Note: the PDK is modified. The flow below ran on ASAP7 with modified .lib files, in which the cells' delays, pin capacitances and power were randomly rescaled. The results are therefore not those of the original ASAP7. The other PDK files (.lef, .gds, wire RC) are unchanged.

<file path="config.mk">
export PLATFORM = asap7
export DESIGN_NAME = dlfloat16_seq_div
export DESIGN_NICKNAME = d
export VERILOG_FILES = /design/src/rtl/dlfloat16_seq_div.sv
export SDC_FILE = /design/constraint.sdc
export NUM_CORES = 1
export LEC_CHECK = 0
export ABC_CLOCK_PERIOD_IN_PS = 793
export BUFFER_PORTS_ARGS = -buffer_cell BUFx2_ASAP7_75t_R
export CAP_MARGIN = 40
export CORE_ASPECT_RATIO = 0.7
export CORE_MARGIN = 1.2
export CORE_UTILIZATION = 40
export CORNER = TC
export CTS_CLUSTER_SIZE = 24
export DETAILED_ROUTE_END_ITERATION = 10
export PLACE_DENSITY = 0.57
export SKIP_LAST_GASP = 1
export SYNTH_ARGS = -nofsm -noshare
export SYNTH_HDL_FRONTEND = slang
export SYNTH_SLANG_ARGS = --single-unit
export TC_NLDM_LIB_FILES = /design/modified/asap7sc7p5t_AO_RVT_TT_nldm_211120.lib /design/modified/asap7sc7p5t_INVBUF_RVT_TT_nldm_220122.lib /design/modified/asap7sc7p5t_OA_RVT_TT_nldm_211120.lib /design/modified/asap7sc7p5t_SIMPLE_RVT_TT_nldm_211120.lib /design/modified/asap7sc7p5t_SEQ_RVT_TT_nldm_220123.lib
export TNS_END_PERCENT = 30
</file>
<file path="constraint.sdc">
# times in ps, capacitances in fF
create_clock -name clk -period 793 [get_ports clk]
set_clock_uncertainty 5 [all_clocks]
set_input_delay 158.6 -clock clk [delete_from_list [all_inputs] [get_ports clk]]
set_output_delay 158.6 -clock clk [all_outputs]
set_load 0.5 [all_outputs]
</file>
<file path="src/rtl/dlfloat16_seq_div.sv">
`default_nettype none
// ============================================================================
// Module   : dlfloat16_seq_div
// Brief    : Sequential DLFloat16 divider (restoring, one quotient bit per
//            cycle) with valid/ready handshakes on both sides. Special
//            operands (zero, NaN) short-circuit straight to the result.
//            Truncating rounding, no subnormals.
// Revision : 1.0  initial release
// ============================================================================
module dlfloat16_seq_div (
    input  logic        clk,
    input  logic        rst,
    input  logic        in_valid,
    output logic        in_ready,
    input  logic [15:0] a,
    input  logic [15:0] b,
    output logic        out_valid,
    input  logic        out_ready,
    output logic [15:0] result,
    output logic        flag_ovf,
    output logic        flag_unf,
    output logic        flag_dz,
    output logic        flag_nan
);

    localparam logic [1:0]  S_IDLE = 2'd0;
    localparam logic [1:0]  S_DIV  = 2'd1;
    localparam logic [1:0]  S_NORM = 2'd2;
    localparam logic [1:0]  S_DONE = 2'd3;

    localparam logic [3:0]  C_LAST_STEP = 4'd10;    // 11 quotient bits: steps 0..10
    localparam logic [5:0]  C_EXP_ALL1  = 6'h3F;
    localparam logic [8:0]  C_FRAC_ALL1 = 9'h1FF;
    localparam logic [14:0] C_MAX_MAG   = 15'h7DFF;
    localparam logic [15:0] C_NAN       = 16'h7FFF;
    localparam logic signed [7:0] C_EXP_HI = 8'sd62;
    localparam logic signed [7:0] C_EXP_LO = 8'sd1;

    logic [1:0]  r_state;
    logic [3:0]  r_cnt;
    logic [10:0] r_rem;       // partial remainder, always < 2*mb
    logic [10:0] r_quo;       // quotient bits shifted in MSB-first
    logic [9:0]  r_mb;        // divisor mantissa with hidden one
    logic [5:0]  r_ea;
    logic [5:0]  r_eb;
    logic        r_sign;
    logic        r_in_ready;
    logic        r_out_valid;
    logic [15:0] r_result;
    logic        r_ovf;
    logic        r_unf;
    logic        r_dz;
    logic        r_nan;

    // Operand classification, evaluated directly on the input ports
    logic w_a_zero;
    logic w_b_zero;
    logic w_a_nan;
    logic w_b_nan;
    logic w_sign_in;
    logic w_accept;
    logic w_bypass;

    assign w_a_zero  = (a[14:9] == 6'd0);
    assign w_b_zero  = (b[14:9] == 6'd0);
    assign w_a_nan   = (a[14:9] == C_EXP_ALL1) && (a[8:0] == C_FRAC_ALL1);
    assign w_b_nan   = (b[14:9] == C_EXP_ALL1) && (b[8:0] == C_FRAC_ALL1);
    assign w_sign_in = a[15] ^ b[15];
    assign w_accept  = in_valid && r_in_ready;
    assign w_bypass  = w_a_zero || w_b_zero || w_a_nan || w_b_nan;

    // One restoring step: subtract if the remainder covers the divisor,
    // then shift. Both branches leave a value below mb, so bit 10 is free
    // for the shift and the remainder never needs a 12th bit.
    logic        w_ge;
    logic [10:0] w_sub;
    logic [10:0] w_rem_next;
    logic [10:0] w_quo_next;

    assign w_ge       = (r_rem >= {1'b0, r_mb});
    assign w_sub      = r_rem - {1'b0, r_mb};
    assign w_rem_next = w_ge ? {w_sub[9:0], 1'b0} : {r_rem[9:0], 1'b0};
    assign w_quo_next = {r_quo[9:0], w_ge};

    // Normalisation: quotient is in [512, 2047]; bit 10 decides whether the
    // leading one sits one position higher (adds one to the exponent).
    logic signed [7:0] w_exp;
    logic [8:0]        w_frac;
    logic              w_ovf;
    logic              w_unf;

    assign w_exp  = $signed({2'b00, r_ea}) - $signed({2'b00, r_eb})
                  + (r_quo[10] ? 8'sd31 : 8'sd30);
    assign w_frac = r_quo[10] ? r_quo[9:1] : r_quo[8:0];
    assign w_ovf  = (w_exp > C_EXP_HI);
    assign w_unf  = (w_exp < C_EXP_LO);

    // Control FSM, datapath and registered outputs
    always_ff @(posedge clk) begin
        if (rst) begin
            r_state     <= S_IDLE;
            r_cnt       <= 4'd0;
            r_rem       <= 11'd0;
            r_quo       <= 11'd0;
            r_mb        <= 10'd0;
            r_ea        <= 6'd0;
            r_eb        <= 6'd0;
            r_sign      <= 1'b0;
            r_in_ready  <= 1'b1;
            r_out_valid <= 1'b0;
            r_result    <= 16'h0000;
            r_ovf       <= 1'b0;
            r_unf       <= 1'b0;
            r_dz        <= 1'b0;
            r_nan       <= 1'b0;
        end else begin
            case (r_state)
                S_IDLE: begin
                    if (w_accept) begin
                        r_in_ready <= 1'b0;
                        r_sign     <= w_sign_in;
                        r_ea       <= a[14:9];
                        r_eb       <= b[14:9];
                        r_mb       <= {1'b1, b[8:0]};
                        r_rem      <= {2'b01, a[8:0]};
                        r_quo      <= 11'd0;
                        r_cnt      <= 4'd0;
                        if (w_bypass) begin
                            r_state     <= S_DONE;
                            r_out_valid <= 1'b1;
                            // NaN dominates, then divide-by-zero, then zero dividend
                            if (w_a_nan || w_b_nan || (w_a_zero && w_b_zero)) begin
                                r_result <= C_NAN;
                                r_nan    <= 1'b1;
                            end else if (w_b_zero) begin
                                r_result <= C_NAN;
                                r_dz     <= 1'b1;
                            end else begin
                                r_result <= {w_sign_in, 15'd0};
                            end
                        end else begin
                            r_state <= S_DIV;
                        end
                    end
                end
                S_DIV: begin
                    r_rem <= w_rem_next;
                    r_quo <= w_quo_next;
                    if (r_cnt == C_LAST_STEP) begin
                        r_state <= S_NORM;
                    end else begin
                        r_cnt <= r_cnt + 4'd1;
                    end
                end
                S_NORM: begin
                    r_state     <= S_DONE;
                    r_out_valid <= 1'b1;
                    if (w_ovf) begin
                        r_result <= {r_sign, C_MAX_MAG};
                        r_ovf    <= 1'b1;
                    end else if (w_unf) begin
                        r_result <= {r_sign, 15'd0};
                        r_unf    <= 1'b1;
                    end else begin
                        r_result <= {r_sign, w_exp[5:0], w_frac};
                    end
                end
                S_DONE: begin
                    if (out_ready) begin
                        r_state     <= S_IDLE;
                        r_in_ready  <= 1'b1;
                        r_out_valid <= 1'b0;
                        r_result    <= 16'h0000;
                        r_ovf       <= 1'b0;
                        r_unf       <= 1'b0;
                        r_dz        <= 1'b0;
                        r_nan       <= 1'b0;
                    end
                end
                default: begin
                    r_state <= S_IDLE;
                end
            endcase
        end
    end

    assign in_ready  = r_in_ready;
    assign out_valid = r_out_valid;
    assign result    = r_result;
    assign flag_ovf  = r_ovf;
    assign flag_unf  = r_unf;
    assign flag_dz   = r_dz;
    assign flag_nan  = r_nan;

endmodule
`default_nettype wire

</file>
<file path="asap7_excerpts/config.mk">
# Excerpt of asap7/config.mk
# The design's config.mk overrides what is set with ?=.
export DONT_USE_CELLS          = *x1p*_ASAP7* *xp*_ASAP7*
export DONT_USE_CELLS          += SDF* ICG*
export PLACE_DENSITY ?= 0.60
export MIN_ROUTING_LAYER       ?= M2
export MIN_CLK_ROUTING_LAYER   ?= M4
export MAX_ROUTING_LAYER       ?= M7
</file>
<file path="asap7_excerpts/tech.lef">
# Excerpt of asap7/lef/asap7_tech_1x_201209.lef
LAYER M2
  TYPE ROUTING ;
  DIRECTION HORIZONTAL ;
  WIDTH 0.018 ;
  PITCH 0.045 0.036 ;
END M2
LAYER M3
  TYPE ROUTING ;
  DIRECTION VERTICAL ;
  PITCH 0.036 ;
  WIDTH 0.018 ;
END M3
LAYER M4
  TYPE ROUTING ;
  DIRECTION HORIZONTAL ;
  PITCH 0.048 ;
  WIDTH 0.024 ;
END M4
LAYER M5
  TYPE ROUTING ;
  DIRECTION VERTICAL ;
  PITCH 0.048 ;
  WIDTH 0.024 ;
END M5
LAYER M6
  TYPE ROUTING ;
  DIRECTION HORIZONTAL ;
  PITCH 0.064 ;
  WIDTH 0.032 ;
END M6
LAYER M7
  TYPE ROUTING ;
  DIRECTION VERTICAL ;
  PITCH 0.064 ;
  WIDTH 0.032 ;
  TYPE ROUTING ;
  DIRECTION VERTICAL ;
END M7
# Excerpt of asap7/lef/asap7sc7p5t_28_R_1x_220121a.lef
SITE asap7sc7p5t
  CLASS CORE ;
  SIZE 0.054 BY 0.270 ;
END asap7sc7p5t
</file>
<file path="asap7_excerpts/setRC.tcl">
# Excerpt of asap7/setRC.tcl
# Resistance in kohm and capacitance in fF, per um of wire. Final timing uses extracted values instead.
set_layer_rc -layer M2 -resistance 4.62311E-02 -capacitance 1.84542E-01
set_layer_rc -layer M3 -resistance 3.63251E-02 -capacitance 1.53955E-01
set_layer_rc -layer M4 -resistance 2.03083E-02 -capacitance 1.89434E-01
set_layer_rc -layer M5 -resistance 1.93005E-02 -capacitance 1.71593E-01
set_layer_rc -layer M6 -resistance 1.18619E-02 -capacitance 1.76146E-01
set_layer_rc -layer M7 -resistance 1.25311E-02 -capacitance 1.47030E-01
set_wire_rc -signal -resistance 3.23151E-02 -capacitance 1.73323E-01
set_wire_rc -clock -resistance 5.13971E-02 -capacitance 1.44549E-01
</file>
<file path="asap7_excerpts/modified/cells.lib">
/* modified .lib: these are not the original PDK's values */
/* Excerpt of the modified library that the flow read. It holds, for a selection of cell families,
   the type with the most total area after synthesis (run 1). Some cells of the worst setup path
   after layout (run 1) are included. Some of that path's arcs have their delay table, with only the
   index points near the path's slews and loads. Where several tables fit an arc's edges, the
   slowest sets its delay; tables that set no delay on this path are left out. Further tables are
   examples, with their first few index points only. All files have the units and conditions of the
   first. Other cells, attributes and tables are omitted. */
/* /design/modified/asap7sc7p5t_AO_RVT_TT_nldm_211120.lib (modified) */
library (asap7sc7p5t_AO_RVT_TT_nldm_211120) {
  delay_model : table_lookup;
  capacitive_load_unit (1,ff);
  leakage_power_unit : "1pW";
  time_unit : "1ps";
  voltage_unit : "1V";
  nom_voltage : 0.7;
  lu_table_template (delay_template_7x7_x1) {
    variable_1 : input_net_transition;
    variable_2 : total_output_net_capacitance;
  }
  cell (AO21x1_ASAP7_75t_R) {
    area : 0.08748;
    leakage_power () {
      value : 89.7864;
    }
    pin (Y) {
      direction : output;
      function : "(A1 * A2) + (B)";
      max_capacitance : 46.08;
    }
    pin (A1) {
      direction : input;
      capacitance : 0.394778;
    }
    pin (A2) {
      direction : input;
      capacitance : 0.404714;
    }
    pin (B) {
      direction : input;
      capacitance : 0.405223;
    }
  }
  cell (AOI221x1_ASAP7_75t_R) {
    area : 0.20412;
    pin (Y) {
      direction : output;
      function : "(!A1 * !B1 * !C) + (!A1 * !B2 * !C) + (!A2 * !B1 * !C) + (!A2 * !B2 * !C)";
      max_capacitance : 46.08;
      timing () {
        related_pin : "B1";
        timing_sense : negative_unate;
        timing_type : combinational;
        when : "(A1 * !A2 * B2 * !C)";
        cell_rise (delay_template_7x7_x1) {
          index_1 ("10, 20, 40");
          index_2 ("5.76, 11.52");
          values ( \
            "53.4625, 94.0436", \
            "56.6591, 97.2727", \
            "62.925, 103.641" \
          );
        }
      }
    }
    pin (A1) {
      direction : input;
      capacitance : 0.626417;
    }
    pin (A2) {
      direction : input;
      capacitance : 0.593178;
    }
    pin (B1) {
      direction : input;
      capacitance : 0.626192;
    }
    pin (B2) {
      direction : input;
      capacitance : 0.597185;
    }
    pin (C) {
      direction : input;
      capacitance : 0.61717;
    }
  }
}
/* /design/modified/asap7sc7p5t_INVBUF_RVT_TT_nldm_220122.lib (modified) */
library (asap7sc7p5t_INVBUF_RVT_TT_nldm_211120) {
  lu_table_template (delay_template_7x7_x1) {
    variable_1 : input_net_transition;
    variable_2 : total_output_net_capacitance;
  }
  cell (BUFx2_ASAP7_75t_R) {
    area : 0.0729;
    leakage_power () {
      value : 130.969;
    }
    pin (Y) {
      direction : output;
      function : "A";
      max_capacitance : 92.16;
      timing () {
        related_pin : "A";
        timing_sense : positive_unate;
        timing_type : combinational;
        cell_rise (delay_template_7x7_x1) {
          index_1 ("5, 10, 20");
          index_2 ("1.44, 2.88");
          values ( \
            "19.8814, 23.7739", \
            "21.9683, 25.779", \
            "25.7609, 29.5974" \
          );
        }
      }
    }
    pin (A) {
      direction : input;
      capacitance : 0.416738;
    }
  }
  cell (INVx1_ASAP7_75t_R) {
    area : 0.04374;
    leakage_power () {
      value : 33.2532;
    }
    pin (Y) {
      direction : output;
      function : "!A";
      max_capacitance : 46.08;
      timing () {
        related_pin : "A";
        timing_sense : negative_unate;
        timing_type : combinational;
        cell_rise (delay_template_7x7_x1) {
          index_1 ("20, 40, 80");
          index_2 ("0.72, 1.44, 2.88");
          values ( \
            "10.8976, 14.3525, 19.8947", \
            "14.7485, 19.4567, 26.5419", \
            "19.8188, 26.4359, 36.4163" \
          );
        }
      }
    }
    pin (A) {
      direction : input;
      capacitance : 0.650924;
    }
  }
}
/* /design/modified/asap7sc7p5t_OA_RVT_TT_nldm_211120.lib (modified) */
library (asap7sc7p5t_OA_RVT_TT_nldm_211120) {
  lu_table_template (delay_template_7x7_x1) {
    variable_1 : input_net_transition;
    variable_2 : total_output_net_capacitance;
  }
  power_lut_template (power_template_7x7_x1) {
    variable_1 : input_transition_time;
    variable_2 : total_output_net_capacitance;
  }
  cell (OA211x2_ASAP7_75t_R) {
    area : 0.11664;
    leakage_power () {
      value : 128.341;
    }
    pin (Y) {
      direction : output;
      function : "(A1 * B * C) + (A2 * B * C)";
      max_capacitance : 92.16;
      internal_power () {
        related_pin : "C";
        when : "(!A1 * A2 * B)";
        rise_power (power_template_7x7_x1) {
          index_1 ("5, 10");
          index_2 ("1.44, 2.88, 5.76");
          values ( \
            "0.105822, 0.109298, 0.113739", \
            "0.104713, 0.108267, 0.113014" \
          );
        }
      }
    }
    pin (A1) {
      direction : input;
      capacitance : 0.517378;
    }
    pin (A2) {
      direction : input;
      capacitance : 0.547922;
    }
    pin (B) {
      direction : input;
      capacitance : 0.417441;
    }
    pin (C) {
      direction : input;
      capacitance : 0.428721;
    }
  }
  cell (OA21x2_ASAP7_75t_R) {
    area : 0.10206;
    pin (Y) {
      direction : output;
      function : "(A1 * B) + (A2 * B)";
      max_capacitance : 92.16;
      timing () {
        related_pin : "A2";
        timing_sense : positive_unate;
        timing_type : combinational;
        cell_rise (delay_template_7x7_x1) {
          index_1 ("5, 10, 20");
          index_2 ("1.44, 2.88, 5.76");
          values ( \
            "14.1372, 16.6713, 21.0617", \
            "15.1516, 17.6866, 22.075", \
            "17.3062, 19.8643, 24.2485" \
          );
        }
      }
    }
    pin (A1) {
      direction : input;
      capacitance : 0.587965;
    }
    pin (A2) {
      direction : input;
      capacitance : 0.619984;
    }
    pin (B) {
      direction : input;
      capacitance : 0.607013;
    }
  }
}
/* /design/modified/asap7sc7p5t_SIMPLE_RVT_TT_nldm_211120.lib (modified) */
library (asap7sc7p5t_SIMPLE_RVT_TT_nldm_211120) {
  lu_table_template (delay_template_7x7_x1) {
    variable_1 : input_net_transition;
    variable_2 : total_output_net_capacitance;
  }
  power_lut_template (power_template_7x7_x1) {
    variable_1 : input_transition_time;
    variable_2 : total_output_net_capacitance;
  }
  cell (AND2x2_ASAP7_75t_R) {
    area : 0.08748;
    leakage_power () {
      value : 131.812;
    }
    pin (Y) {
      direction : output;
      function : "(A * B)";
      max_capacitance : 92.16;
      timing () {
        related_pin : "A";
        timing_sense : positive_unate;
        timing_type : combinational;
        cell_rise (delay_template_7x7_x1) {
          index_1 ("10, 20");
          index_2 ("1.44, 2.88");
          values ( \
            "15.842, 18.5835", \
            "17.6136, 20.3504" \
          );
        }
      }
    }
    pin (A) {
      direction : input;
      capacitance : 0.43016;
    }
    pin (B) {
      direction : input;
      capacitance : 0.468427;
    }
  }
  cell (FAx1_ASAP7_75t_R) {
    area : 0.20412;
    pin (CON) {
      direction : output;
      function : "(!A * !B) + (!A * !CI) + (!B * !CI)";
      max_capacitance : 46.08;
      timing () {
        related_pin : "CI";
        timing_sense : negative_unate;
        timing_type : combinational;
        when : "(A * !B)";
        cell_fall (delay_template_7x7_x1) {
          index_1 ("5, 10, 20, 40");
          index_2 ("0.72, 1.44, 2.88");
          values ( \
            "14.6811, 19.1263, 27.8509", \
            "16.4122, 20.8705, 29.6027", \
            "19.6407, 24.1271, 32.9577", \
            "25.4193, 30.8661, 39.6904" \
          );
        }
      }
    }
    pin (SN) {
      direction : output;
      function : "(A * B * !CI) + (A * !B * CI) + (!A * B * CI) + (!A * !B * !CI)";
      max_capacitance : 46.08;
    }
    pin (A) {
      direction : input;
      capacitance : 1.6808;
    }
    pin (B) {
      direction : input;
      capacitance : 1.83697;
    }
    pin (CI) {
      direction : input;
      capacitance : 1.3749;
    }
  }
  cell (MAJx2_ASAP7_75t_R) {
    area : 0.13122;
    leakage_power () {
      value : 214.339;
    }
    pin (Y) {
      direction : output;
      function : "(A * B) + (A * C) + (B * C)";
      max_capacitance : 92.16;
    }
    pin (A) {
      direction : input;
      capacitance : 0.549809;
    }
    pin (B) {
      direction : input;
      capacitance : 1.03749;
    }
    pin (C) {
      direction : input;
      capacitance : 0.882289;
    }
  }
  cell (NAND2x1_ASAP7_75t_R) {
    area : 0.08748;
    leakage_power () {
      value : 93.9726;
    }
    pin (Y) {
      direction : output;
      function : "(!A) + (!B)";
      max_capacitance : 46.08;
      timing () {
        related_pin : "B";
        timing_sense : negative_unate;
        timing_type : combinational;
        cell_rise (delay_template_7x7_x1) {
          index_1 ("80, 160, 320");
          index_2 ("2.88, 5.76");
          values ( \
            "29.7008, 40.7942", \
            "40.8964, 56.2972", \
            "56.958, 77.8392" \
          );
        }
      }
      internal_power () {
        related_pin : "B";
        rise_power (power_template_7x7_x1) {
          index_1 ("5, 10, 20");
          index_2 ("0.72, 1.44");
          values ( \
            "0.186139, 0.193544", \
            "0.178816, 0.184618", \
            "0.171572, 0.175986" \
          );
        }
      }
    }
    pin (A) {
      direction : input;
      capacitance : 0.930772;
    }
    pin (B) {
      direction : input;
      capacitance : 0.930911;
    }
  }
  cell (NOR2x1_ASAP7_75t_R) {
    area : 0.08748;
    leakage_power () {
      value : 53.3408;
    }
    pin (Y) {
      direction : output;
      function : "(!A * !B)";
      max_capacitance : 46.08;
      timing () {
        related_pin : "A";
        timing_sense : negative_unate;
        timing_type : combinational;
        cell_rise (delay_template_7x7_x1) {
          index_1 ("5, 10");
          index_2 ("0.72, 1.44");
          values ( \
            "9.59102, 12.4904", \
            "11.1448, 14.0671" \
          );
        }
      }
    }
    pin (A) {
      direction : input;
      capacitance : 0.89121;
    }
    pin (B) {
      direction : input;
      capacitance : 0.90529;
    }
  }
  cell (OR3x1_ASAP7_75t_R) {
    area : 0.08748;
    leakage_power () {
      value : 63.2234;
    }
    pin (Y) {
      direction : output;
      function : "(A) + (B) + (C)";
      max_capacitance : 46.08;
    }
    pin (A) {
      direction : input;
      capacitance : 0.443632;
    }
    pin (B) {
      direction : input;
      capacitance : 0.414797;
    }
    pin (C) {
      direction : input;
      capacitance : 0.415011;
    }
  }
  cell (OR4x1_ASAP7_75t_R) {
    area : 0.10206;
    pin (Y) {
      direction : output;
      function : "(A) + (B) + (C) + (D)";
      max_capacitance : 46.08;
      timing () {
        related_pin : "C";
        timing_sense : positive_unate;
        timing_type : combinational;
        cell_fall (delay_template_7x7_x1) {
          index_1 ("20, 40");
          index_2 ("5.76, 11.52");
          values ( \
            "77.1699, 102.194", \
            "82.0116, 107.08" \
          );
        }
      }
    }
    pin (A) {
      direction : input;
      capacitance : 0.447131;
    }
    pin (B) {
      direction : input;
      capacitance : 0.413891;
    }
    pin (C) {
      direction : input;
      capacitance : 0.410833;
    }
    pin (D) {
      direction : input;
      capacitance : 0.425424;
    }
  }
  cell (XNOR2x2_ASAP7_75t_R) {
    area : 0.16038;
    leakage_power () {
      value : 158.48;
    }
    pin (Y) {
      direction : output;
      function : "(A * B) + (!A * !B)";
      max_capacitance : 92.16;
      timing () {
        related_pin : "A";
        timing_sense : positive_unate;
        timing_type : combinational;
        when : "B";
        cell_rise (delay_template_7x7_x1) {
          index_1 ("5, 10");
          index_2 ("1.44, 2.88");
          values ( \
            "22.1207, 25.8538", \
            "23.287, 27.0197" \
          );
        }
      }
    }
    pin (A) {
      direction : input;
      capacitance : 0.81703;
    }
    pin (B) {
      direction : input;
      capacitance : 0.789892;
    }
  }
}
/* /design/modified/asap7sc7p5t_SEQ_RVT_TT_nldm_220123.lib (modified) */
library (asap7sc7p5t_SEQ_RVT_TT_nldm_220123) {
  lu_table_template (delay_template_7x7) {
    variable_1 : input_net_transition;
    variable_2 : total_output_net_capacitance;
  }
  power_lut_template (passive_power_template_7x1) {
    variable_1 : input_transition_time;
  }
  cell (DFFHQNx1_ASAP7_75t_R) {
    area : 0.2916;
    leakage_power () {
      value : 248.116;
    }
    pin (QN) {
      direction : output;
      function : "IQN";
      max_capacitance : 46.08;
      timing () {
        related_pin : "CLK";
        timing_sense : non_unate;
        timing_type : rising_edge;
        cell_fall (delay_template_7x7) {
          index_1 ("10, 20, 40");
          index_2 ("2.88, 5.76");
          values ( \
            "47.9396, 57.7567", \
            "50.5239, 60.3434", \
            "54.9699, 64.7911" \
          );
        }
      }
    }
    pin (CLK) {
      direction : input;
      capacitance : 0.389284;
      internal_power () {
        when : "(!D * !QN)";
        fall_power (passive_power_template_7x1) {
          index_1 ("5, 10");
          values ( \
            "0.390209, 0.387875" \
          );
        }
      }
    }
    pin (D) {
      direction : input;
      capacitance : 0.458234;
    }
    ff (IQN,IQNN) {
      clocked_on : "CLK";
      next_state : "!D";
    }
  }
}
</file>
Results with the modified .lib:
Word-level counts from Yosys, hierarchy flattened. Index checks and enable logic that the tools add are counted. W data, S select, Z words.

Equal/unequal tests: 19. Order comparisons: 3. Reductions and logical operators: 26. Add/subtract/negate cells: 4. Mux-type cells: 44. Bitwise logic cells: 1.

Operators by type and width (count): $mux W16 (5); $pmux W16 S3 (1); $pmux W11 S2 (2); $mux W11 (3); $mux W15 (2); $ne A2 B2 Y1 const B (11); $eq A9 B9 Y1 const B (2); $mux W1 (16); $eq A6 B6 Y1 const B (2); $logic_not A6 Y1 (2); $reduce_and A3 Y1 (4); $ge A11 B10 Y1 (1); $pmux W1 S2 (5); $sub A10 B10 Y10 (1); $mux W9 (1); $add A7 B6 Y8 (1); $gt A8 B7 Y1 const B (1); $lt A8 B2 Y1 const B (1); $mux W2 (4); $mux W4 (2); $pmux W2 S4 (1); $pmux W4 S2 (1); $reduce_and A4 Y1 (2); $sub A6 B6 Y7 (1); 14 further kinds (25).

Register bits: 73. Output and inout bits: 22. Bits of input ports: 36.

Depth between registers and ports, before layout. Gate-level depths: netlist (run 1).

Word-level depth: 8. Gate-level depth with buffers: 13. Mapped depth without buffers: 12.

Least setup slack after synthesis (run 1). No wires, ideal clock.

Kind: input to register. Start point: input port b[4]. End point: register r_result[10], in the netlist result[10]. Stages on the path: 10. Data required time: 783.5 ps. Slack: 354.8 ps. Setup time: 4.5 ps. Path buffers: 2. Arrival time: 428.7 ps. Path through: AND4x1 > AND5x1 > AO32x1 > OAI21x1 > OR2x2 > BUFx2 > AOI21x1 > OAI21x1 > BUFx3 > OA211x2.

Cells in the longest elaborated chain, start to end: 8.

RTL lines: start, declared (RTL line 16) `input logic [15:0] b,`; $eq A9 B9 Y1 * (RTL line 67) `assign w_b_nan = (b[14:9] == C_EXP_ALL1) && (b[8:0] == C_FRAC_ALL1);`; $logic_and A1 B1 Y1 * (RTL line 67); $logic_or A1 B1 Y1 (2 in a row) (RTL line 132) `if (w_a_nan || w_b_nan || (w_a_zero && w_b_zero)) begin`; $mux W16 (RTL line 132); $mux W16 (RTL line 128) `if (w_bypass) begin`; $mux W16 (RTL line 119) `if (w_accept) begin`; $pmux W16 S3 (RTL line 117) `case (r_state)`; end signal, assigned (RTL line 139) `r_result <= {w_sign_in, 15'd0};`; end signal, assigned (RTL line 159) `r_result <= {r_sign, C_MAX_MAG};`; end signal, assigned (RTL line 162) `r_result <= {r_sign, 15'd0};`; end, declared (RTL line 49) `logic [15:0] r_result;`.

Mark *: on every way between the ends. The rest lies on a longest branch, timed or not. The select of a mux whose other input is x is not followed. A chain may end at the register's enable or synchronous reset.

Worst setup path in the final report (run 1).
Start point: register r_mb[0]. End point: register r_rem[3].

Cells in the longest elaborated chain, start to end: 3.

RTL lines: start, declared (RTL line 43) `logic [9:0] r_mb;`; start signal, assigned (RTL line 124) `r_mb <= {1'b1, b[8:0]};`; $sub A10 B10 Y10 or $ge A11 B10 Y1 (tied branches) (RTL line 81, 80); $mux W11 * (RTL line 82) `assign w_rem_next = w_ge ? {w_sub[9:0], 1'b0} : {r_rem[9:0], 1'b0};`; $pmux W11 S2 * (RTL line 117); end signal, assigned (RTL line 125) `r_rem <= {2'b01, a[8:0]};`; end signal, assigned (RTL line 147) `r_rem <= w_rem_next;`; end, declared (RTL line 41) `logic [10:0] r_rem;`.

Mark *: on every way between the ends. The rest lies on a longest branch, timed or not.

The excerpt's cells in the synthesized netlist (run 1).
Instances and area: DFFHQNx1 (count 73, area 21.287 um2); OA211x2 (count 58, area 6.765 um2); NAND2x1 (count 51, area 4.461 um2); INVx1 (count 69, area 3.018 um2); BUFx2 (count 39, area 2.843 um2); XNOR2x2 (count 17, area 2.726 um2); AO21x1 (count 27, area 2.362 um2); AND2x2 (count 26, area 2.274 um2); NOR2x1 (count 22, area 1.925 um2); OA21x2 (count 16, area 1.633 um2); OR3x1 (count 18, area 1.575 um2); OR4x1 (count 10, area 1.021 um2); AOI221x1 (count 4, area 0.816 um2); MAJx2 (count 6, area 0.787 um2); FAx1 (count 3, area 0.612 um2); other types (23) (count 114, area 14.157 um2); total (count 553, area 68.264 um2).

Cell delays on the worst setup path of the routed design (run 1). Extracted parasitics: loads include the wires, and delays are computed at the effective capacitance, not at the whole load.

Kind: register to register. Launch clock arrival: 71.6 ps.

Arcs: DFFHQNx1 (timing arc CLK to QN, edges rise to fall, input wire delay 0.0 ps, input transition 24.5 ps, load capacitance 5.32 fF, cell delay 59.4 ps, arrival at the output 131.1 ps); INVx1 (timing arc A to Y, edges fall to rise, input wire delay 0.7 ps, input transition 41.8 ps, load capacitance 0.45 fF, cell delay 13.2 ps, arrival at the output 144.9 ps); AND2x2 (timing arc A to Y, edges rise to rise, input wire delay 0.0 ps, input transition 14.2 ps, load capacitance 1.46 fF, cell delay 16.6 ps, arrival at the output 161.5 ps); FAx1 (timing arc CI to CON, edges rise to fall, input wire delay 0.1 ps, input transition 9.8 ps, load capacitance 0.69 fF, cell delay 16.1 ps, arrival at the output 177.8 ps); INVx1 (timing arc A to Y, edges fall to rise, input wire delay 0.0 ps, input transition 26.8 ps, load capacitance 2.81 fF, cell delay 21.7 ps, arrival at the output 199.5 ps); FAx1 (timing arc CI to CON, edges rise to fall, input wire delay 0.4 ps, input transition 28.9 ps, load capacitance 1.65 fF, cell delay 28.4 ps, arrival at the output 228.3 ps); AO21x1 (timing arc B to Y, edges fall to fall, input wire delay 0.1 ps, input transition 37.4 ps, load capacitance 1.47 fF, cell delay 38.5 ps, arrival at the output 266.9 ps); AOI221x1 (timing arc B1 to Y, edges fall to rise, input wire delay 0.3 ps, input transition 18.8 ps, load capacitance 6.09 fF, cell delay 57.9 ps, arrival at the output 325.0 ps); AOI211x1 (timing arc B to Y, edges rise to fall, input wire delay 1.7 ps, input transition 109.4 ps, load capacitance 0.48 fF, cell delay 30.1 ps, arrival at the output 356.8 ps); OR4x1 (timing arc C to Y, edges fall to fall, input wire delay 0.0 ps, input transition 33.5 ps, load capacitance 7.55 fF, cell delay 86.9 ps, arrival at the output 443.8 ps); NAND2x1 (timing arc B to Y, edges fall to rise, input wire delay 1.8 ps, input transition 80.1 ps, load capacitance 3.76 fF, cell delay 33.0 ps, arrival at the output 478.5 ps); AO221x1 (timing arc B1 to Y, edges rise to rise, input wire delay 0.3 ps, input transition 39.2 ps, load capacitance 0.82 fF, cell delay 41.0 ps, arrival at the output 519.8 ps); OA21x2 (timing arc A2 to Y, edges rise to rise, input wire delay 0.1 ps, input transition 19.4 ps, load capacitance 0.93 fF, cell delay 16.3 ps, arrival at the output 536.1 ps).

Arrival time: 536.3 ps. Data required time: 850.1 ps. Slack: 313.8 ps.

Results with the modified .lib:
==> summary.md, run 1 <==
| Metric | Value |
|---|---|
| Main flop type after synthesis | `DFFHQNx1` |
| Hpwl dp | `1080 um` |
| Die H | `approximately 13 um` |
| DRT antenna net count | `0` |
| Hold Buf Count CTS | `0` |
| HP Start | `result[14]` |
| Clock power share | `0.165` |
| Worst setup SP type | `register` |
| Period utilization | `0.604` |
| Violation count after the first detailed-routing iteration | `148` |
| VDD IR max | `~1.4 mV` |
| Reg-to-Reg End | `r_rem[3]` |
| Share of cells above drive strength 1 | `0.372` |
| Multi-input gate area | `between 40 and 50 um^2` |
| Root buffer cell | `BUFx4` |
| Syn Inst Count | `between 500 and 600` |
| # rows | `39` |
| Fmax achieved | `between 2000 and 2500 MHz` |
| Distinct cell type count after synthesis | `38` |
| Async SR Flop Fraction | `0` |
| Starting density of the core | `0.417` |
| Relative max-transition margin | `0.448` |
| # DRC | `0` |
| Status | `finished, final reports clean` |
| Commonest non-fill, non-tap cell in the layout | `DFFHQNx1` |
| Portion of total power attributed to sequential cells | `0.328` |
| Pleak | `between 50 and 60 nW` |
| Sequential share of the synthesized area | `0.312` |
| HP Class | `reg2reg` |
| Routability Congestion | `~0.57` |
| Largest net degree at the start of global routing | `between 50 and 60` |
| DR vias | `slightly above 5,000` |
| Least-Margin Pin Slew | `approximately 180 ps` |
| Mapped Area | `between 60 and 70 um^2` |
| Placed Cells | `644` |
| Clk buf depth | `2` |
| Switching share of power | `0.436` |
| Max-cap violations | `0` |
| Setup Fix Bufs, Post-CTS | `0` |
| DIE AREA | `between 200 and 250 um^2` |
| Reg-to-reg slack, setup | `314 ps` |
| Pre-antenna DRT Iters | `3` |
| Hold Crit Depth | `1` |
| Crit path DAT | `around 540 ps` |
| Core area | `about 160 um^2` |
| Syn. warnings | `1` |
| Kind of critical path | `reg2reg` |
| Internal | `roughly 0.00019 W` |
| Syn avg cell area | `approximately 0.12 um^2` |
| Unrepaired setup endpoints after global routing | `no` |
| Req. time, crit path | `between 800 and 900 ps` |
| Hold slack | `around 45 ps` |
| Final cell count without fillers | `658` |
| Hold endpoint | `result[14]` |
| Seq cells post-synth | `73` |
| Max H-tree Level | `3` |
| Ports | `58` |
| Crit-path max cell delay | `just under 90 ps` |
| Comb pwr share | `0.507` |
| Final Hold Vio Count | `0` |
| Die width | `approximately 18 um` |
| Fill count | `slightly below 900` |
| CTS tree | `done` |
| Vias in the first global route | `4,512` |
| DRT Wirelength | `1500 um` |
| Tmin final | `~480 ps` |
| Max Transition Viols Final | `0` |
| Cells along the critical path | `INVx1 -> AND2x2 -> FAx1 -> INVx1 -> FAx1 -> AO21x1 -> AOI221x1 -> AOI211x1 -> OR4x1 -> NAND2x1 -> AO221x1 -> OA21x2` |
| Final setup viols | `0` |
| Synthesized Nets | `slightly below 600` |
| Layout Nets | `616` |
| Gr usage total | `0.0763` |
| Switching power | `about 0.00015 W` |
| Layout area overhead | `6.49%` |
| I/O Buffers | `57` |
| First-pass GRT wire length | `~2400 um` |
| Ant diodes | `0` |
| Design Power | `~0.00034 W` |
| Depth of the most critical reg-to-reg path | `12` |
| Worst skew pair latency | `around 73 ps` |
| Endpoint type of the worst setup path | `register` |
| Routed WL per cell | `around 2.3 um` |
| Vias per cell | `roughly 7.7` |
| Resized Gates After CTS | `0` |
| TritonCTS buffer count | `9` |
| GR Overflow Total | `0` |
| Setup_tns | `0 ps` |
| Sink Count | `73` |
| Register area | `between 20 and 25 um^2` |
| Clock slew seen by the registers of the worst setup and hold paths | `26 ps` |
| Most frequent cells in the layout | `DFFHQNx1, INVx1, OA211x2, BUFx2, NAND2x1` |
| Power density over the cells | `roughly 4700 mW/mm^2` |
| Slowest CP cell | `OR4x1` |
| CP max FO | `9` |
| Worst r2r src | `r_mb[0]` |
==> metrics by stage <==
stage	area [um^2]	util	setup WS, ps
after floorplan	68.3	-	355
after global placement	71.4	0.436	311
after detailed placement	71.4	0.436	306
after CTS	72.7	0.444	314
after global routing	72.7	0.444	291
final	72.7	0.444	314
==> metal layers <==
layer,vias to the layer above,track usage,part of all wire,wire length (um)
M2,2761,0.193,0.44,666
M4,34,0.0283,0.090,136
M1,1977,-,-,-
M6,0,0,0,0
M5,0,0.0141,0.017,25
M7,-,0,0,0
M3,268,0.138,0.45,676
==> cell type report <==
type,count,share of cell area
inverters,70,0.0423
multi-input cells,364,0.556
well taps,78,0.0313
clock inverters,4,0.00421
clock buffers,10,0.0142
repair buffers,59,0.0596
flip-flops and latches,73,0.293
==> critical path, delay by kind of cell (launching register included) <==
family                   cells  cell delay [ps]
AO/OA/AOI/OAI                5              184
AND/OR/NAND/NOR              3              137
flip-flops                   1               59
adder cells (fa/ha/maj)      2               45
buffers and inverters        2               35
==> cells in the mapped netlist (4+ instances only) <==
cell      count  area, um^2
AOI211x1      7        1.22
OR3x1        18        1.57
AO21x1       27        2.36
AO32x1       11        1.28
OR2x2         6       0.525
AND3x1       16        1.40
NAND2x1      51        4.46
OAI22x1       6       0.875
DFFHQNx1     73        21.3
AOI21x1       8       0.933
INVx1        69        3.02
NOR2x1       22        1.92
OR4x1        10        1.02
AND4x1       13        1.33
AO221x1       6       0.875
BUFx3         6       0.525
MAJx2         6       0.787
AND2x2       26        2.27
XNOR2x2      17        2.73
OA21x2       16        1.63
AOI221x1      4       0.816
BUFx2        39        2.84
OA211x2      58        6.77
OAI21x1       8       0.933
XOR2x2        5       0.802
==> worst max path at each step <==
stage / startpoint / endpoint
floorplan: b[4] / result[10]
CTS: r_mb[0] / r_rem[1]
global route: r_mb[0] / r_rem[1]
global placement: a[13] / result[2]
detailed placement: b[13] / result[6]
finish: r_mb[0] / r_rem[3]
==> state kept, by name, indices dropped and copies added (netlist names) <==
| signal | count |
|---|---|
| r_eb | 6 |
| r_quo | 11 |
| r_rem | 11 |
| r_cnt | 4 |
| r_sign | 1 |
| r_mb | 10 |
| flag_unf | 1 |
| r_ea | 6 |
| flag_dz | 1 |
| in_ready | 1 |
| result | 16 |
| flag_nan | 1 |
| r_state | 2 |
| flag_ovf | 1 |
| out_valid | 1 |
==> cell families after synthesis <==
kind of cell / synth area share
flip-flops: 0.312
XOR/XNOR: 0.0517
AND/OR/NAND/NOR: 0.228
AO/OA/AOI/OAI: 0.287
buffers and inverters: 0.0965
adder cells (fa/ha/maj): 0.0248
==> power by group through the flow <==
stage	registers [W]	clock network [W]	logic [W]
after floorplan	0.000106	0	0.000160
after global placement	0.000114	0	0.000170
after detailed placement	0.000115	0	0.000172
after CTS	0.000111	0.0000568	0.000173
after global routing	0.000113	0.0000600	0.000182
final	0.000111	0.0000562	0.000172
Power figures use the tool's default switching activity.
==> run 2, diff against run 1 <==
--- a/config.mk
+++ b/config.mk
@@ -5,7 +5,7 @@
 export SDC_FILE = /design/constraint.sdc
 export NUM_CORES = 1
 export LEC_CHECK = 0
-export ABC_CLOCK_PERIOD_IN_PS = 793
+export ABC_CLOCK_PERIOD_IN_PS = 414
 export BUFFER_PORTS_ARGS = -buffer_cell BUFx2_ASAP7_75t_R
 export CAP_MARGIN = 40
 export CORE_ASPECT_RATIO = 0.7
@@ -14,7 +14,7 @@
 export CORNER = TC
 export CTS_CLUSTER_SIZE = 24
 export DETAILED_ROUTE_END_ITERATION = 10
-export PLACE_DENSITY = 0.57
+export PLACE_DENSITY = 0.59
 export SKIP_LAST_GASP = 1
 export SYNTH_ARGS = -nofsm -noshare
 export SYNTH_HDL_FRONTEND = slang
==> constraint.sdc (replaced) <==
# times in ps, capacitances in fF
create_clock -name clk -period 414 [get_ports clk]
set_clock_uncertainty 5 [all_clocks]
set_input_delay 82.8 -clock clk [delete_from_list [all_inputs] [get_ports clk]]
set_output_delay 82.8 -clock clk [all_outputs]
set_load 0.5 [all_outputs]
Results with the modified .lib:
==> run 2 against run 1 <==
First-iteration DRC count is 11% lower. Largest cell class unchanged. Critical path depth grew 1. Register-to-register slack worse by 310 ps. Combinational power increased by 99%. Total power is 110% higher.
==> summary.md, run 2 (synthesis results as in run 1) <==
| Metric | Value |
|---|---|
| DR vias | `5,075 (+0.69%)` |
| Max Transition Viols Final | `0 (unchanged)` |
| Endpoint type of the worst setup path | `register` |
| Multi-input gate area | `40.4 um^2 (unchanged)` |
| Violation count after the first detailed-routing iteration | `132 (-11%)` |
| Pleak | `56.6 nW (+6.4%)` |
| Crit-path max cell delay | `46 ps (-41 ps)` |
| Final Hold Vio Count | `0 (unchanged)` |
| VDD IR max | `2.56 mV (+78%)` |
| Fmax achieved | `2420 MHz (+16%)` |
| Slowest CP cell | `OR4x1` |
| Clock slew seen by the registers of the worst setup and hold paths | `25 ps (about the same)` |
| Final setup viols | `0 (unchanged)` |
| Clk buf depth | `2 (unchanged)` |
| Clock power share | `0.215 (+0.050)` |
| Most frequent cells in the layout | `DFFHQNx1, INVx1, BUFx2, OA211x2, NAND2x1` |
| Switching power | `0.000282 W (+90%)` |
| Req. time, crit path | `478 ps (-372 ps)` |
| # DRC | `0 (unchanged)` |
| Placed instance area | `72.4 um^2 (+1.4%)` |
| DRT antenna net count | `0 (unchanged)` |
| Commonest non-fill, non-tap cell in the layout | `DFFHQNx1` |
| Hpwl dp | `1070 um (-1.3%)` |
| I/O Buffers | `57 (unchanged)` |
| Ports | `58 (unchanged)` |
| Fill count | `850 (-2.5%)` |
| Status | `finished, final reports clean` |
| Post-route design area | `74.9 um^2 (+3.0%)` |
| Register area | `21.3 um^2 (unchanged)` |
| Gr usage total | `0.0724 (-0.00391)` |
| Vias per cell | `7.53 (-1.7%)` |
| Vias in the first global route | `4,571 (+1.3%)` |
| Die H | `13.3 um (unchanged)` |
| Kind of critical path | `reg2reg` |
| Layout Nets | `630 (+2.3%)` |
| Least-Margin Pin Slew | `110 ps (-67.1 ps)` |
| Hold Buf Count CTS | `0 (unchanged)` |
| Max H-tree Level | `3 (unchanged)` |
| Resized Gates After CTS | `0 (unchanged)` |
| CTS tree | `done` |
| Sink Count | `73 (unchanged)` |
| Cells along the critical path | `INVx1 -> AND2x2 -> FAx1 -> INVx1 -> FAx1 -> AO21x1 -> AOI221x1 -> BUFx3 -> OA21x2 -> AO221x1 -> MAJx2 -> OR4x1 -> AO31x2` |
| Worst skew pair latency | `74 ps (about the same)` |
| Switching share of power | `0.400 (-0.0359)` |
| Max-cap violations | `0 (unchanged)` |
| Period utilization | `0.999 (+0.395)` |
| Unrepaired setup endpoints after global routing | `yes` |
| Tmin final | `414 ps (-65.4 ps)` |
| Worst setup SP type | `register` |
| HP Class | `in2reg` |
| Largest net degree at the start of global routing | `51 (unchanged)` |
| GR Overflow Total | `0 (unchanged)` |
| Crit path DAT | `478 ps (-58 ps)` |
| Relative max-transition margin | `0.658 (+0.210)` |
| Power density over the cells | `9420 mW/mm^2 (+100%)` |
| Pre-antenna DRT Iters | `4 (+1)` |
| Routed WL per cell | `2.10 um (-8.3%)` |
| Layout area overhead | `9.67%` |
| Comb pwr share | `0.485 (-0.022)` |
| Share of cells above drive strength 1 | `0.389 (+0.0168)` |
| Internal | `0.000423 W (+120%)` |
| Core area | `164 um^2 (unchanged)` |
| Die width | `18.0 um (unchanged)` |
| DRT Wirelength | `1410 um (-6.1%)` |
| Ant diodes | `0 (unchanged)` |
| HP Start | `b[5]` |
| Max FFs per register | `16 (unchanged)` |
| Routability Congestion | `0.557 (-1.9%)` |
| CP startpoint | `r_mb[0]` |
| Root buffer cell | `BUFx4` |
| # rows | `39 (unchanged)` |
| CP max FO | `4 (-5)` |
| Portion of total power attributed to sequential cells | `0.300 (-0.028)` |
| Starting density of the core | `0.417 (unchanged)` |
| Worst r2r src | `r_mb[0]` |
| Hold slack | `30.5 ps (-14.1 ps)` |
| First-pass GRT wire length | `2230 um (-5.1%)` |
| TritonCTS buffer count | `9 (unchanged)` |
| DIE AREA | `240 um^2 (unchanged)` |
==> run 2: final timing paths <==
path | cells after the start | slack, ps | to
worst min-delay path | 2 | 31 | r_mb[5]
worst max-delay path | 13 | 0.3 | r_rem[1]
worst min register to register | 1 | 46 | result[14]
worst max register to register | 13 | 0.3 | r_rem[1]
==> run 2: routing by layer <==
layer / part of all wire / routed length (um) / vias up / global-route usage
M6: 0 / 0 / 0 / 0
M7: 0 / 0 / - / 0
M3: 0.43 / 612 / 274 / 0.128
M4: 0.10 / 147 / 35 / 0.0329
M2: 0.44 / 626 / 2759 / 0.180
M1: - / - / 2007 / -
M5: 0.018 / 26 / 0 / 0.0146
==> run 2: critical path: cells and delay by family, from the launching register on <==
family	cells	cell delay (ps)
adders and majority gates	3	80
and+or+nand+nor	2	62
buffers and inverters	3	68
DFF	1	44
AOI/OAI and AO/OA	5	149
==> run 2: stage by stage <==
stage / power, W / cells / setup slack (ps) / util / setup TNS (ps)
global route: 0.000738 / 674 / -11.6 / 0.457 / -35.7
detailed placement: 0.000555 / 655 / 0.00949 / 0.442 / 0
global placement: 0.000552 / 655 / 8.74 / 0.442 / 0
CTS: 0.000707 / 673 / 0.348 / 0.457 / 0
finish: 0.000705 / 674 / 0.292 / 0.457 / 0
floorplan: 0.000509 / 553 / -9.87 / - / -17.2
==> run 2: layout make-up <==
type / count / area share
Timing Repair Buffer: 73 / 0.0750
Clock buffer: 15 / 0.0286
Tap cell: 78 / 0.0304
Clock inverter: 1 / 0.00117
Inverter: 70 / 0.0411
Multi-Input combinational cell: 364 / 0.539
Sequential cell: 73 / 0.284
==> run 2: power groups by stage <==
stage               logic (W)  clock network (W)  registers, W
floorplan            0.000306                  0      0.000203
global placement     0.000334                  0      0.000218
detailed placement   0.000337                  0      0.000218
CTS                  0.000342           0.000154      0.000212
global route         0.000363           0.000160      0.000215
finish               0.000342           0.000152      0.000212
==> run 2: what timing repair did <==
item                                    CTS  global route
pin swaps                                 2             2
setup buffers                             2             1
endpoints found under the setup margin    1             9
==> run 3, diff against run 2 <==
--- a/config.mk
+++ b/config.mk
@@ -8,13 +8,14 @@
 export ABC_CLOCK_PERIOD_IN_PS = 414
 export BUFFER_PORTS_ARGS = -buffer_cell BUFx2_ASAP7_75t_R
 export CAP_MARGIN = 40
-export CORE_ASPECT_RATIO = 0.7
+export CORE_ASPECT_RATIO = 0.75
 export CORE_MARGIN = 1.2
 export CORE_UTILIZATION = 40
 export CORNER = TC
 export CTS_CLUSTER_SIZE = 24
 export DETAILED_ROUTE_END_ITERATION = 10
 export PLACE_DENSITY = 0.59
+export SKIP_CTS_REPAIR_TIMING = 1
 export SKIP_LAST_GASP = 1
 export SYNTH_ARGS = -nofsm -noshare
 export SYNTH_HDL_FRONTEND = slang
Results with the modified .lib:
==> run 3 against run 2 <==
The run now ends with negative setup slack unresolved. Via count shrank 1.2%. Die area shrank 0.15%. Sequential cell count is the same. Register-to-register slack lost 3 ps.
==> summary.md, run 3 (synthesis results as in run 1) <==
| Metric | Value |
|---|---|
| Final setup margin | `-2.87 ps (-3.16 ps)` |
| Relative max-transition margin | `0.550 (-0.108)` |
| Slowest CP cell | `OR4x1` |
| Clock slew seen by the registers of the worst setup and hold paths | `25 ps (about the same)` |
| Cells along the critical path | `INVx1 -> AND2x2 -> FAx1 -> INVx1 -> FAx1 -> AO21x1 -> AOI221x1 -> BUFx3 -> OA21x2 -> AO221x1 -> MAJx2 -> OR4x1 -> AO31x2` |
| Routed WL per cell | `2.13 um (+1.7%)` |
| Ant diodes | `0 (unchanged)` |
| Violation count after the first detailed-routing iteration | `131 (-0.76%)` |
| Core area | `166 um^2 (+1.5%)` |
| CP max FO | `4 (unchanged)` |
| Clk buf depth | `2 (unchanged)` |
| Endpoint type of the worst setup path | `register` |
| Commonest non-fill, non-tap cell in the layout | `DFFHQNx1` |
| GR Overflow Total | `0 (unchanged)` |
| Crit-path max cell delay | `48 ps (+2 ps)` |
| Worst r2r src | `r_mb[0]` |
| CTS tree | `done` |
| Fmax achieved | `2400 MHz (-0.76%)` |
| Period utilization | `1.01 (+0.00763)` |
| Starting density of the core | `0.411 (-0.00607)` |
| Die width | `17.5 um (-2.9%)` |
| CP startpoint | `r_mb[0]` |
| DRT antenna net count | `0 (unchanged)` |
| Max FFs per register | `16 (unchanged)` |
| Least-Margin Pin Slew | `144 ps (+34.4 ps)` |
| Register area | `21.3 um^2 (unchanged)` |
| Fill count | `886 (+4.2%)` |
| Sink Count | `73 (unchanged)` |
| DR vias | `5,012 (-1.2%)` |
| Pre-antenna DRT Iters | `3 (-1)` |
| First-pass GRT wire length | `2290 um (+2.5%)` |
| Req. time, crit path | `478 ps (about the same)` |
| Final setup viols | `1 (+1)` |
| Max-cap violations | `0 (unchanged)` |
| Max Transition Viols Final | `0 (unchanged)` |
| Top routing layer in use | `M5` |
| Layout area overhead | `8.26%` |
| Placed instance area | `72.3 um^2 (about the same)` |
| # DRC | `0 (unchanged)` |
| Hold slack | `32.1 ps (+1.51 ps)` |
| Root buffer cell | `BUFx4` |
| TritonCTS buffer count | `9 (unchanged)` |
| M3 wire len | `675 um (+10%)` |
| I/O Buffers | `57 (unchanged)` |
| Post-route design area | `73.9 um^2 (-1.3%)` |
| HP Class | `in2reg` |
| DIE AREA | `240 um^2 (-0.15%)` |
| Gr usage total | `0.0727 (+0.000304)` |
| Kind of critical path | `reg2reg` |
| Power density over the cells | `8900 mW/mm^2 (-5.5%)` |
| Max H-tree Level | `3 (unchanged)` |
| Vias per cell | `7.43 (-1.4%)` |
| HP Start | `b[5]` |
| Worst skew pair latency | `72 ps (-2 ps)` |
| Share of cells above drive strength 1 | `0.388 (-0.00140)` |
| Hpwl dp | `1060 um (-0.26%)` |
| Unrepaired setup endpoints after global routing | `yes` |
| WL M2 | `635 um (+1.4%)` |
| M4 wire length | `103 um (-30%)` |
| Vias in the first global route | `4,662 (+2.0%)` |
| # rows | `41 (+5.1%)` |
| Status | `finished, violations left` |
| VDD IR max | `2.82 mV (+10%)` |
| Pleak | `54.8 nW (-3.1%)` |
| Multi-input gate area | `40.4 um^2 (about the same)` |
| Tmin final | `417 ps (+3.16 ps)` |
| Layout Nets | `627 (-0.48%)` |
| Largest net degree at the start of global routing | `57 (+12%)` |
| DRT Wirelength | `1440 um (+1.8%)` |
| Failing checks | `negative setup slack` |
| Most frequent cells in the layout | `DFFHQNx1, INVx1, BUFx2, OA211x2, NAND2x1` |
| Worst setup SP type | `register` |
| Crit path DAT | `481 ps (+3 ps)` |
| Routability Congestion | `0.565 (+1.4%)` |
| Ports | `58 (unchanged)` |
| Die H | `13.7 um (+2.9%)` |
| Final Hold Vio Count | `0 (unchanged)` |
==> run 3: changes by cell type in the layout (fill, tap and decap cells not counted) <==
cell	delta
OR4x2	+1
BUFx16f	-3
BUFx4f	-1
INVx3	+3
INVx4	-1
BUFx3	-3
INVx2	+2
OR4x1	-1
==> run 3: where the power goes <==
| group | switching, W | internal, W | leakage (nW) |
|---|---|---|---|
| logic | 0.000180 | 0.000160 | 35.8 |
| clock network | 0.0000662 | 0.0000404 | 1.38 |
| registers | 0.0000357 | 0.000175 | 17.6 |
| total | 0.000282 | 0.000376 | 54.8 |
==> run 3: worst max-delay path, delay by kind of cell (launching register included) <==
family	cells	cell delay, ps
AO/OA/AOI/OAI	5	148
AND/OR/NAND/NOR	2	65
flip-flops	1	45
adder cells (fa/ha/maj)	3	81
buffers and inverters	3	70
==> run 3: area by class of cell <==
class,instances,share of cell area
clock buffers,11,0.0144
flip-flops and latches,73,0.288
repair buffers,70,0.0724
multi-input cells,364,0.547
inverters,70,0.0416
clock inverters,5,0.00454
well taps,82,0.0324
==> run 3: metrics by stage <==
stage                     total power (W)  worst slack [ps]  TNS (ps)  std cells  utilization
after floorplan                  0.000509             -9.87     -17.2        553            -
after global placement           0.000550              9.08         0        657        0.435
after CTS                        0.000657             -6.91     -6.91        673        0.444
after global routing             0.000689             -16.6     -24.9        675        0.445
after detailed placement         0.000553             -2.55     -2.55        657        0.435
final                            0.000658             -2.87     -2.87        675        0.445
==> run 3: path summary, 6_finish.rpt <==
| check | to | slack, ps | depth (start not counted) |
|---|---|---|---|
| worst min register to register | result[14] | 46 | 1 |
| worst max-delay path | r_rem[1] | -3 | 13 |
| worst max register to register | r_rem[1] | -3 | 13 |
| worst min-delay path | r_mb[5] | 32 | 2 |
==> run 3: per-layer routing <==
layer  up-vias  track usage
M4          31       0.0282
M5           0       0.0141
M3         209        0.138
M6           0            0
M1        2001            -
M7           -            0
M2        2771        0.175
